`src/rtl/current_adc_reader.sv`:
```
// current_adc_reader: periodic SPI read of a 12-bit MCP3201-class current ADC.
// A free-running period counter triggers each conversion; the FSM drives
// chip-select and SCLK, shifts MISO in MSB first and publishes the word with
// a one-cycle valid strobe.
//
// state | meaning
// IDLE  | cs_n high, sclk low, waiting for period count 0
// SETUP | cs_n low for CLK_DIV cycles before the first SCLK rise
// SHIFT | LEAD_BITS+12 SCLK periods, MISO captured at the end of each high phase
// DONE  | one cycle, cs_n high, sample published with valid strobe
module current_adc_reader #(
    parameter int CLK_DIV       = 25,
    parameter int LEAD_BITS     = 3,
    parameter int SAMPLE_PERIOD = 5000
) (
    input  logic        clk,
    input  logic        rst,
    input  logic        adc_miso,
    output logic        adc_cs_n,
    output logic        adc_sclk,
    output logic [11:0] current_b_out,
    output logic        sample_valid,
    output logic        busy,
    output logic        overrun
);

    localparam int NBITS  = LEAD_BITS + 12;
    localparam int NHALF  = 2 * NBITS;
    localparam int PER_W  = (SAMPLE_PERIOD > 1) ? $clog2(SAMPLE_PERIOD) : 1;
    localparam int TMR_W  = $clog2(CLK_DIV);
    localparam int HALF_W = $clog2(NHALF);

    localparam logic [PER_W-1:0]  PER_LAST  = PER_W'(SAMPLE_PERIOD - 1);
    localparam logic [TMR_W-1:0]  TMR_LOAD  = TMR_W'(CLK_DIV - 1);
    localparam logic [HALF_W-1:0] HALF_LAST = HALF_W'(NHALF - 1);

    typedef enum logic [1:0] {IDLE, SETUP, SHIFT, DONE} state_t;

    state_t             state, state_nxt;
    logic [PER_W-1:0]   per_cnt;
    logic [TMR_W-1:0]   timer, timer_nxt;
    logic [HALF_W-1:0]  half, half_nxt;
    logic [11:0]        shreg, shreg_nxt;
    logic               miso_meta, miso_sync;
    logic               period_zero;
    logic               cs_n_nxt, sclk_nxt;

    assign period_zero = (per_cnt == '0);
    assign busy        = (state != IDLE);

    // Two-flop synchronizer for the asynchronous ADC data line.
    always_ff @(posedge clk) begin
        miso_meta <= adc_miso;
        miso_sync <= miso_meta;
    end

    // Free-running conversion-rate counter, 0..SAMPLE_PERIOD-1.
    always_ff @(posedge clk) begin
        if (rst) begin
            per_cnt <= '0;
        end else if (per_cnt == PER_LAST) begin
            per_cnt <= '0;
        end else begin
            per_cnt <= per_cnt + 1'b1;
        end
    end

    // Next-state, half-period timer and capture logic.
    // Even half indices are SCLK high phases; the last cycle of each high
    // phase is the capture point, one cycle before the falling edge.
    always_comb begin
        state_nxt = state;
        timer_nxt = timer;
        half_nxt  = half;
        shreg_nxt = shreg;
        case (state)
            IDLE: begin
                if (period_zero) begin
                    state_nxt = SETUP;
                    timer_nxt = TMR_LOAD;
                end
            end
            SETUP: begin
                if (timer == '0) begin
                    state_nxt = SHIFT;
                    timer_nxt = TMR_LOAD;
                    half_nxt  = '0;
                end else begin
                    timer_nxt = timer - 1'b1;
                end
            end
            SHIFT: begin
                if (timer == '0) begin
                    if (!half[0]) begin
                        shreg_nxt = {shreg[10:0], miso_sync};
                    end
                    if (half == HALF_LAST) begin
                        state_nxt = DONE;
                    end else begin
                        half_nxt  = half + 1'b1;
                        timer_nxt = TMR_LOAD;
                    end
                end else begin
                    timer_nxt = timer - 1'b1;
                end
            end
            DONE:    state_nxt = IDLE;
            default: state_nxt = IDLE;
        endcase
        // Pins are decoded from the next state so they can be registered.
        cs_n_nxt = !((state_nxt == SETUP) || (state_nxt == SHIFT));
        sclk_nxt = (state_nxt == SHIFT) && !half_nxt[0];
    end

    // State register, registered pins, sample publish and sticky overrun.
    always_ff @(posedge clk) begin
        if (rst) begin
            state         <= IDLE;
            timer         <= '0;
            half          <= '0;
            shreg         <= '0;
            adc_cs_n      <= 1'b1;
            adc_sclk      <= 1'b0;
            current_b_out <= '0;
            sample_valid  <= 1'b0;
            overrun       <= 1'b0;
        end else begin
            state        <= state_nxt;
            timer        <= timer_nxt;
            half         <= half_nxt;
            shreg        <= shreg_nxt;
            adc_cs_n     <= cs_n_nxt;
            adc_sclk     <= sclk_nxt;
            sample_valid <= (state_nxt == DONE);
            if (state_nxt == DONE) begin
                current_b_out <= shreg_nxt;
            end
            if (period_zero && (state != IDLE)) begin
                overrun <= 1'b1;
            end
        end
    end

endmodule
```
`config.mk`:
```
export PLATFORM = ihp-sg13g2
export DESIGN_NAME = current_adc_reader
export DESIGN_NICKNAME = d
export VERILOG_FILES = /design/src/rtl/current_adc_reader.sv
export SDC_FILE = /design/constraint.sdc
export NUM_CORES = 1
export LEC_CHECK = 0
export BUFFER_PORTS_ARGS = -buffer_cell sg13g2_buf_2
export CAP_MARGIN = 5
export CELL_PAD_IN_SITES_DETAIL_PLACEMENT = 1
export CELL_PAD_IN_SITES_GLOBAL_PLACEMENT = 1
export CORE_MARGIN = 20
export CORE_UTILIZATION = 30
export DETAILED_ROUTE_END_ITERATION = 6
export GPL_TIMING_DRIVEN = 0
export PLACE_DENSITY_LB_ADDON = 0.1
export SYNTH_ARGS = -nofsm -noshare
export SYNTH_HDL_FRONTEND = slang
export SYNTH_SLANG_ARGS = --single-unit
```
`constraint.sdc`:
```
create_clock -name clk -period 1.8 [get_ports clk]
set_clock_uncertainty 0.15 [all_clocks]
set_input_delay 0.18 -clock clk [delete_from_list [all_inputs] [get_ports clk]]
set_output_delay 0.18 -clock clk [all_outputs]
set_load 0.03 [all_outputs]
```
Yosys cells after proc, flatten, opt, wreduce, memory -nomap -nowiden
Index checks and enable logic that the tools add are counted.
{ "totals": {"reg_bits": 55, "inputBits": 3, "output_inout_bits": 17, "wordCells": 60} }
{ "op_classes": {"n_addsub": 3, "n_eq_ne": 13, "muxes": 17, "reduce_logical": 14} }
{ "op_table": {"columns": ["cell", "count"], "rows": [
  ["12-bit two-way mux", 3],
  ["5-bit two-way mux", 7],
  ["5-bit case mux with 3 select lines", 1],
  ["13-bit by 1-bit adder with 13-bit output, second input constant", 1],
  ["13-bit == test, second input constant", 1],
  ["13-bit logical NOT", 1],
  ["5-bit case mux with 2 select lines", 1],
  ["2-bit == test, second input constant", 4],
  ["2-bit two-way mux", 4],
  ["2-bit != test, second input constant", 4],
  ["2-bit case mux with 4 select lines", 1],
  ["5-bit by 1-bit adder with 5-bit output, second input constant", 1],
  ["5-bit == test, second input constant", 1],
  ["5-bit logical NOT", 1],
  ["5-bit by 1-bit subtractor with 5-bit output, second input constant", 1],
  ["2-bit by 1-bit == test with 1-bit output, second input constant", 2],
  ["4-bit AND reduction", 1],
  ["2-bit nonzero test", 2],
  ["3-bit != test, second input constant", 1],
  ["3-bit AND reduction", 1],
  ["3-bit nonzero test", 1],
  ["1-bit logical AND", 2],
  ["1-bit logical NOT", 2],
  ["2-bit logical NOT", 1],
  ["other kinds (2)", 2]
]} }

Longest topological paths before layout
Gate-level depths: netlist of the first run.
{ "depth": {"depth_word": 7, "depth_mapped": 6, "depth_no_buf": 5} }

Worst setup path before layout of the first run
Ideal clock, no wire load.
{ "synth_timing": {"path_type": "register to register", "startpoint": "register per_cnt[0]", "endpoint": "register timer[0]", "t_arrival_ns": 0.939, "required_time_ns": 1.524, "path_slack_ns": 0.585, "stages_incl_launch_ff": 6, "n_path_buf": 0, "period_less_slack_ns": 1.215, "path_cell_list": "dfrbpq_1 > nor4_2 > nand4_1 > a221oi_1 > nand2b_1 > a21oi_2"} }
{ "synth_via": {"elab_chain_len": 3} }
{ "synth_lines": {"columns": ["item", "line", "text"], "rows": [
  ["start: declaration", "40", "logic [PER_W-1:0] per_cnt;"],
  ["start signal: assignment", "64", "per_cnt <= per_cnt + 1'b1;"],
  ["13-bit logical NOT", "48", "assign period_zero = (per_cnt == '0);"],
  ["2-bit != test (no source line)", null, null],
  ["3-bit AND reduction (no source line)", null, null],
  ["end signal: assignment", "129", "timer <= timer_nxt;"],
  ["end: declaration", "41", "logic [TMR_W-1:0] timer, timer_nxt;"]
]} }
Every way passes these cells.
A chain may end at the register's enable or synchronous reset.

Worst setup path after layout of the first run
{ "layout_timing": {"startpoint": "register state[1]", "endpoint": "register current_b_out[7]"} }
{ "layout_via": {"elab_chain_len": 4, "word_cells_on_any_way": 11, "classes_between": "eq/ne: 4; mux: 6; reduce/logical: 1"} }
{ "layout_lines": {"columns": ["item", "line", "text"], "rows": [
  ["start: declaration", "39", "state_t state, state_nxt;"],
  ["start signal: assignment", "128", "state <= state_nxt;"],
  ["2-bit two-way mux", "97", "if (half == HALF_LAST) begin"],
  ["2-bit two-way mux", "93", "if (timer == '0) begin"],
  ["2-bit case mux with 4 select lines", "76", "case (state)"],
  ["2-bit == test", "135", "if (state_nxt == DONE) begin"],
  ["end signal: assignment", "136", "current_b_out <= shreg_nxt;"],
  ["end: declaration", "21", "output logic [11:0] current_b_out,"]
]} }
Parallel ways exist; a longest one is shown, timed or not.

==> impl_metrics.ini, run 1 <==
[outcome]
status = finished clean

[sta]
finalMaxSlewViolations = 0
setup_slack_ns = 0.171
worst_pin_slew_ns = 0.330
finalSetupTns_ns = 0
slew-limit-headroom = 0.868
setup_viol = 0
period_minus_slack_ns = 1.63
fmax_mhz = 614
drv_fanout = 0
rsz0062_at_grt = false
hold_viol = 0
hold_ws_ns = 0.0413
final.period_utilization = 0.905

[grt]
overflow = 0
grt_pass1_vias = 2096
antenna_found_initial = 0
grt_max_degree = 9
grt_pass1_wl_um = 12900
grt_use_total = 0.0422

[floorplan]
core.rowCount = 32
die_area_um2 = 27100
ios = 20
core_area_um2 = 15000
initial_core_util = 0.310
die_y_um = 165
n_tap_cell = 0
die_w_um = 165

[route]
wl_um = 7780
wl_per_cell_um = 21.7
firstDrtPassIters = 4
ant_nets = 0
drc = 0
vias_per_cell = 5.38
routed-via-count = 1930
drt_iter0_markers = 51

[clock_tree]
cts_tree = built
cts_setup_buffers = 0
cts_made_buffers = 9
clk_latency_ns = 0.24
clock_sinks = 55
clock_path_buffers = 2
clk_transition_reported_paths_ns = 0.05
h-tree-depth = 3
cts_root_buffer = buf_4

[placed_design]
dp_slack_ns = 0.141
gp_congestion = 0.459
dp_cells = 348
dp_hpwl_um = 5980
port_buffers = 19

[synth]
synth.ff_latch_count = 55
postSynthAreaPerCell_um2 = 17.5
synth-seq-area-share = 0.577
syn-cell-area_um2 = 4670
ys.flop_type = dfrbpq_1
netlist_instances = 266
yosysWarnings = 1
ys_types = 34

[power_and_ir_drop]
seqPwrFrac = 0.670
intPower_mw = 2.12
p_clk_frac = 0.164
sw_frac_of_total = 0.219
powerDensity_nw_per_um2 = 499
switchingPower_uw = 594
pwr-share-comb = 0.166
vdd_ir_drop_max_mv = 5.04
p_leak_nw = 583

[worst_setup_path]
start_kind = register
slowest_stage = dfrbpq_1
end_kind = register
crit_type = register to register
slowest_delay_ns = 0.28
worstPathCellList = nand2b_2 > nor3_2 > and2_1 > buf_4 > buf_1 > nand2_1 > a21oi_1
rr_startpoint = state[1]
cp_max_fo = 8
critPathRequiredTime_ns = 1.76
arrival_ns = 1.59
crit_start = state[1]

[finish]
n_antenna_cell = 0
postLayoutCoreUtil = 0.362
area_growth_pct = 16.8
stdcell_count = 359
fillers = 1077
nNetsFinal = 363
drive_above_1_share = 0.125

[flow_run]
drv_cap = 0

[hold_path]
min_from = rst
hold_class = primary input to register
flip-flops by register name, indices dropped and copies added (netlist names):
| name | count |
|---|---|
| state | 2 |
| adc_sclk | 1 |
| half | 5 |
| miso_meta | 1 |
| overrun | 1 |
| per_cnt | 13 |
| miso_sync | 1 |
| sample_valid | 1 |
| adc_cs_n | 1 |
| shreg | 12 |
| current_b_out | 12 |
| timer | 5 |
synth_stat cells, drive strengths merged (4+ instances only):
cell type / number / area share
nand3: 6 / 0.012
inv: 8 / 0.0093
a21oi: 30 / 0.061
nand2b: 6 / 0.014
nand4: 5 / 0.012
nor3: 8 / 0.020
nor4: 4 / 0.016
dfrbpq: 55 / 0.58
xnor2: 8 / 0.025
a221oi: 4 / 0.012
and2: 4 / 0.0078
o21ai: 6 / 0.012
nor2: 29 / 0.046
buf: 8 / 0.015
xor2: 8 / 0.025
or3: 4 / 0.011
nand2: 60 / 0.094
power by group through the flow:
| stage | logic, mW | registers, mW | clock network [mW] |
|---|---|---|---|
| 6_report | 0.451 | 1.82 | 0.445 |
| 4_1_cts | 0.458 | 1.82 | 0.481 |
| 3_3_place_gp | 0.448 | 1.85 | 0 |
| 2_1_floorplan | 0.329 | 1.84 | 0 |
| 5_1_grt | 0.510 | 1.83 | 0.528 |
| 3_5_place_dp | 0.454 | 1.85 | 0 |
per-stage QoR:
stage	power [mW]	cell area, um^2
final	2.72	5450
after global routing	2.86	5450
after CTS	2.76	5450
after detailed placement	2.30	5300
after global placement	2.29	5230
after floorplan	2.17	5060
path summary, 6_finish.rpt:
| check | end | slack (ns) | cells past startpoint |
|---|---|---|---|
| max | current_b_out[7] | 0.17 | 7 |
| min | current_b_out[0] | 0.04 | 3 |
| max reg2reg | current_b_out[7] | 0.17 | 7 |
| min reg2reg | miso_sync | 0.05 | 0 |
layout make-up:
type                            count  area (um^2)  area share
Sequential cell                    55         2690       0.495
Multi-Input combinational cell    194         1850       0.340
Tie cell                           55          399      0.0733
Timing Repair Buffer               29          254      0.0466
Clock buffer                        9          131      0.0240
Buffer                              8         70.8      0.0130
Inverter                            8         43.5     0.00799
Clock inverter                      1         5.44    0.000999
worst max-delay path: cells and delay by family, from the launching register on:
family | cells | cell delay (ns)
AOI/OAI and AO/OA | 1 | 0.08
and+or+nand+nor | 4 | 0.70
buffers and inverters | 2 | 0.29
DFF | 1 | 0.28
per-layer routing:
| metal | routed length, um | vias up | track usage |
|---|---|---|---|
| Metal3 | 3410 | 13 | 0.0682 |
| Metal1 | - | 1072 | - |
| Metal5 | 0 | - | 0 |
| Metal2 | 4270 | 845 | 0.104 |
| Metal4 | 103 | 0 | 0.000850 |
cell families after synthesis:
kind of cell | Yosys count | synth area share
buffers and inverters | 16 | 0.0245
AND/OR/NAND/NOR | 134 | 0.252
flip-flops | 55 | 0.577
XOR/XNOR | 16 | 0.0498
AO/OA/AOI/OAI | 44 | 0.0949
other | 1 | 0.00156
cell usage in the layout (no fill, tap or decap):
cell type and instances:
xnor2_1 8, a21oi_1 28, buf_1 13, xor2_1 8
buf_4 10, nand2_2 1, nand3b_1 1, nor2_2 1
nor2b_1 3, a221oi_1 4, o21ai_1 6, or2_1 1
dlygate4sd3_1 1, nor3_2 3, or4_1 1, nand2b_1 4
and2_1 4, and4_1 1, a21oi_2 2, a22oi_1 2
nor4_2 3, nand4_1 5, a21o_1 2, inv_1 9
nand3_1 6, nor2_1 28, nor3_1 5, or3_1 4
buf_2 22, nand2b_2 2, tiehi 55, nor4_1 1
nand2_1 59, and3_2 1, dfrbpq_1 55
timing repair:
item	CTS	global route
gates resized for setup	0	0
endpoints found under the hold margin	1	0
endpoints found under the setup margin	0	4
hold buffers	1	0
Power figures use the tool's default switching activity.
==> run 2: changes to the inputs <==
--- a/config.mk
+++ b/config.mk
@@ -5,6 +5,7 @@
 export SDC_FILE = /design/constraint.sdc
 export NUM_CORES = 1
 export LEC_CHECK = 0
+export ABC_AREA = 1
 export BUFFER_PORTS_ARGS = -buffer_cell sg13g2_buf_2
 export CAP_MARGIN = 5
 export CELL_PAD_IN_SITES_DETAIL_PLACEMENT = 1
==> constraint.sdc (replaced) <==
create_clock -name clk -period 1.4 [get_ports clk]
set_clock_uncertainty 0.15 [all_clocks]
set_input_delay 0.14 -clock clk [delete_from_list [all_inputs] [get_ports clk]]
set_output_delay 0.14 -clock clk [all_outputs]
set_load 0.03 [all_outputs]
==> run 2 against run 1 <==
Net effect: cell count is 13% higher; count of clock-buffer cells in the layout is the same; design area increased by 7.7%; highest routed layer unchanged.
==> impl_metrics.ini, run 2 <==
[floorplan]
n_tap_cell = 0
core_area_um2 = 14500
initial_core_util = 0.317
die_w_um = 164
ios = 20
core.rowCount = 31
die_area_um2 = 26800
die_y_um = 164

[worst_setup_path]
crit_type = register to register
critPathRequiredTime_ns = 1.36
cp_max_fo = 3
end_kind = register
reg2reg_depth = 11
start_kind = register
arrival_ns = 1.33

[synth]
synth_top_area_cell = dfrbpq_1
ys.flop_type = dfrbpq_1
yosysWarnings = 1
postSynthAreaPerCell_um2 = 16.0
syn-cell-area_um2 = 4580
ys_top_cells_by_count = 55 x dfrbpq_1, 48 x nor2_1, 37 x inv_1, 28 x a21oi_1, 28 x nand2_1
synth-seq-area-share = 0.588
synth_area_leaders = dfrbpq_1 59%, nor2_1 7.6%, a21oi_1 5.5%, o21ai_1 5.1%, nand2_1 4.4%
ys_types = 26
synth_top_area_frac = 0.588
synth.ff_latch_count = 55
yosysMostFrequentCell = dfrbpq_1
netlist_instances = 286

[hold_path]
hold_path_depth = 2
hold_class = primary input to register

[route]
wl_um = 8230
firstDrtPassIters = 4
routed-via-count = 2018
drt_iter0_markers = 43
drc = 0
vias_per_cell = 4.96
wl_per_cell_um = 20.2
ant_nets = 0

[sta]
finalSetupTns_ns = 0
rsz0062_at_grt = true
finalMaxSlewViolations = 0
slew-limit-headroom = 0.906
drv_fanout = 0
period_minus_slack_ns = 1.37
final.period_utilization = 0.982
hold_viol = 0
fmax_mhz = 728
worst_pin_slew_ns = 0.235
setup_viol = 0

[power_and_ir_drop]
seqPwrFrac = 0.614
powerDensity_nw_per_um2 = 665
p_clk_frac = 0.148
switchingPower_uw = 938
pwr-share-comb = 0.238
p_leak_nw = 524
vdd_ir_drop_max_mv = 6.50
intPower_mw = 2.96
sw_frac_of_total = 0.241
power_mw = 3.90

[grt]
antenna_found_initial = 0
grt_pass1_wl_um = 13200
grt_max_degree = 9
grt_use_total = 0.0439
overflow = 0
grt_pass1_vias = 2200

[flow_run]
drv_cap = 0

[finish]
reg.largest.list = per_cnt: 13 flops, current_b_out: 12 flops, shreg: 12 flops
area_growth_pct = 28.0
final_common_cell = tiehi
mostFrequentLayoutCells = 55 x tiehi, 48 x dfrbpq_1, 39 x nor2_1, 34 x inv_1, 32 x buf_1
nNetsFinal = 411
largest_reg_flops = 13
top_register = per_cnt
drive_above_1_share = 0.214
n_antenna_cell = 0

[clock_tree]
clock_path_buffers = 2
cts_tree = built
clk_transition_reported_paths_ns = 0.05
cts_made_buffers = 9
h-tree-depth = 3
clk_latency_ns = 0.24
clock_sinks = 55
cts_root_buffer = buf_4

[placed_design]
port_buffers = 18
gp_congestion = 0.470
dp_hpwl_um = 6060

[outcome]
status = finished clean
==> run 2: cell count changes after synthesis, sizes merged, moves of 7 or more <==
cell   delta
o21ai    +20
xor2      -7
nor3     +10
nor2     +22
nand2    -29
inv      +32
==> run 2: critical path, cell delays in order, from the launching register on <==
cell	delay, ns
dfrbpq_2	0.19
nor2_2	0.07
nand2_2	0.06
nor2_2	0.08
nand2_2	0.08
buf_4	0.09
buf_2	0.08
nor2_2	0.07
nand4_1	0.17
inv_1	0.09
nor2_1	0.05
nor3_1	0.07
==> run 2: metal layers <==
layer,up-vias,wire (um),global-route usage
Metal4,0,48,0
Metal5,-,0,0
Metal3,11,3430,0.0706
Metal2,853,4750,0.110
Metal1,1154,-,-
==> run 2: power groups by stage <==
stage	Clock [mW]	Combinational, mW	Sequential (mW)
after floorplan	0	0.500	2.44
after global placement	0	0.686	2.42
after detailed placement	0	0.702	2.43
after CTS	0.615	0.783	2.39
after global routing	0.673	1.05	2.40
final	0.576	0.929	2.40
==> run 2: cell type report <==
cell class | instances | area [um^2]
multi-input combinational | 181 | 1670
timing repair buffer | 57 | 604
inverter | 40 | 234
buffer | 9 | 112
clock buffer | 9 | 131
tie | 55 | 399
clock inverter | 1 | 5.44
sequential | 55 | 2710
fill | 1033 | 8590
==> run 2: kinds of logic (layout without fill, tap and decap cells) <==
logic type,Yosys count,after routing,share of synthesized area
and+or+nand+nor,123,123,0.224
xor gates and xnor gates,3,3,0.00950
AOI/OAI and AO/OA,55,55,0.110
buffers and inverters,49,116,0.0669
DFF,55,55,0.588
other,1,55,0.00158
==> run 2: through the flow <==
stage               hold WS (ns)  cells  cell area, um^2  setup WS, ns  utilization
floorplan                 0.0222    340             4970         0.155            -
global placement          0.0356    358             5140       -0.0839        0.355
detailed placement        0.0348    367             5200        -0.253        0.360
CTS                       0.0125    389             5520       -0.0212        0.382
global route              0.0155    407             5870        -0.120        0.406
finish                    0.0265    407             5870        0.0255        0.406
==> run 2: final timing paths <==
| check | slack, ns | to | from |
|---|---|---|---|
| max | 0.03 | half[2] | timer[1] |
| min | 0.03 | per_cnt[1] | rst |
| max reg2reg | 0.03 | half[2] | timer[1] |
| min reg2reg | 0.05 | miso_sync | miso_meta |
==> run 2: timing repair <==
item                                    4_1_cts  5_1_grt
setup buffers                                10       19
hold buffers                                  2        0
resized for setup                            15       42
cloned                                        0        0
pin swaps                                     7       19
endpoints found under the setup margin       31       41
hold endpoints to repair                      2        0
==> run 3: changes to the inputs <==
--- a/config.mk
+++ b/config.mk
@@ -12,6 +12,7 @@
 export CELL_PAD_IN_SITES_GLOBAL_PLACEMENT = 1
 export CORE_MARGIN = 20
 export CORE_UTILIZATION = 30
+export CTS_CLUSTER_DIAMETER = 60
 export DETAILED_ROUTE_END_ITERATION = 6
 export GPL_TIMING_DRIVEN = 0
 export PLACE_DENSITY_LB_ADDON = 0.1
==> constraint.sdc (replaced) <==
create_clock -name clk -period 1.63 [get_ports clk]
set_clock_uncertainty 0.15 [all_clocks]
set_input_delay 0.163 -clock clk [delete_from_list [all_inputs] [get_ports clk]]
set_output_delay 0.163 -clock clk [all_outputs]
set_load 0.03 [all_outputs]
==> run 3 against run 2 <==
Net effect: power decreased by 18%; flip-flop and latch count is the same; sequential share of layout area grew 3.7 points; wire length shrank 4.4%; combinational power fell by 30%; hold slack got worse by 0.00058 ns; sequential power fell by 14%; maximum frequency is 8.4% lower; largest power group unchanged.
==> impl_metrics.ini, run 3 (synthesis gave the netlist of run 2 again) <==
[sta]
fmax_mhz = 666
finalSetupTns_ns = 0
slew-limit-headroom = 0.886
drv_fanout = 0
final.period_utilization = 0.921
finalMaxSlewViolations = 0
setup_viol = 0
period_minus_slack_ns = 1.50
hold_viol = 0
worst_pin_slew_ns = 0.287

[finish]
drive_above_1_share = 0.136
n_antenna_cell = 0
area_growth_pct = 18.1
largest_reg_flops = 13
fillers = 1056
top_register = per_cnt
nNetsFinal = 385
reg.largest.list = per_cnt: 13 flops, current_b_out: 12 flops, shreg: 12 flops
final_area_um2 = 5410
final_common_cell = tiehi
mostFrequentLayoutCells = 55 x tiehi, 54 x dfrbpq_1, 48 x nor2_1, 38 x inv_1

[hold_path]
hold_class = primary input to register
hold_path_depth = 2

[power_and_ir_drop]
sw_frac_of_total = 0.234
p_leak_nw = 547
power_mw = 3.20
pwr-share-comb = 0.203
switchingPower_uw = 749
intPower_mw = 2.45
vdd_ir_drop_max_mv = 5.11
p_clk_frac = 0.154
seqPwrFrac = 0.643
powerDensity_nw_per_um2 = 591

[clock_tree]
h-tree-depth = 3
cts_made_buffers = 9
cts_root_buffer = buf_4
clk_transition_reported_paths_ns = 0.05
clock_sinks = 55
clk_latency_ns = 0.23
clock_path_buffers = 2
cts_tree = built

[route]
drt_iter0_markers = 37
drc = 0
wl_per_cell_um = 20.7
ant_nets = 0
routed-via-count = 1921
vias_per_cell = 5.04
wl_um = 7870
firstDrtPassIters = 4

[worst_setup_path]
reg2reg_depth = 11
crit_type = register to register
end_kind = register
start_kind = register
cp_max_fo = 8
arrival_ns = 1.46
critPathRequiredTime_ns = 1.59

[grt]
overflow = 0
grt_pass1_wl_um = 13000
grt_use_total = 0.0433
antenna_found_initial = 0
grt_pass1_vias = 2165
grt_max_degree = 9

[floorplan]
die_y_um = 164
core_area_um2 = 14500
die_w_um = 164
initial_core_util = 0.317
ios = 20
n_tap_cell = 0
die_area_um2 = 26800
core.rowCount = 31

[placed_design]
dp_hpwl_um = 6060
dpl_cell_area_um2 = 5200
gp_congestion = 0.470
port_buffers = 18

[flow_run]
drv_cap = 0

[outcome]
status = finished clean
-- run 3: area by class of cell --
class / count / area [um^2] / share of cell area
Clock buffer: 9 / 131 / 0.0241
Clock inverter: 1 / 5.44 / 0.00101
Sequential cell: 55 / 2700 / 0.498
Buffer: 9 / 88.9 / 0.0164
Inverter: 40 / 223 / 0.0412
Timing Repair Buffer: 31 / 294 / 0.0543
Tie cell: 55 / 399 / 0.0738
Multi-Input combinational cell: 181 / 1570 / 0.291
-- run 3: worst paths after layout --
| kind | startpoint | end | slack [ns] |
|---|---|---|---|
| setup reg to reg | timer[0] | current_b_out[9] | 0.13 |
| hold / removal | rst | timer[1] | 0.03 |
| hold reg to reg | miso_meta | miso_sync | 0.05 |
| setup / recovery | timer[0] | current_b_out[9] | 0.13 |
-- run 3: metal layers --
layer / wire, um / vias up / global-route usage
Metal1: - / 1100 / -
Metal2: 4440 / 809 / 0.107
Metal3: 3360 / 12 / 0.0704
Metal4: 70 / 0 / 0
Metal5: 0 / - / 0
-- run 3: metrics by stage --
stage | util | worst slack (ns) | cells | hold WS (ns)
after floorplan | - | 0.385 | 340 | 0.0336
after global placement | 0.355 | 0.146 | 358 | 0.0356
after detailed placement | 0.360 | -0.0230 | 367 | 0.0348
after CTS | 0.371 | 0.00996 | 378 | 0.0220
after global routing | 0.374 | -0.00501 | 381 | 0.0158
final | 0.374 | 0.129 | 381 | 0.0259
-- run 3: repair_timing --
action | in CTS | in global routing
endpoints found under the setup margin | 10 | 25
gates resized for setup | 3 | 6
hold buffers | 1 | 0
endpoints found under the hold margin | 1 | 0
pin swaps | 1 | 4
setup buffers | 0 | 3
-- run 3: power groups by stage --
stage	registers, mW	clock network, mW	logic (mW)
6_report	2.06	0.494	0.649
5_1_grt	2.06	0.578	0.741
4_1_cts	2.05	0.528	0.609
3_5_place_dp	2.08	0	0.603
3_3_place_gp	2.08	0	0.589
2_1_floorplan	2.10	0	0.430
-- run 3: critical path, stage by stage (launching register included) --
cell and delay, ns:
dfrbpq_2 0.21, nor2_2 0.08, nand2_2 0.07, nor2_2 0.08
nand2_2 0.09, buf_4 0.09, nor2_2 0.08, buf_4 0.13
buf_2 0.10, buf_2 0.14, o21ai_1 0.08, a21oi_1 0.08
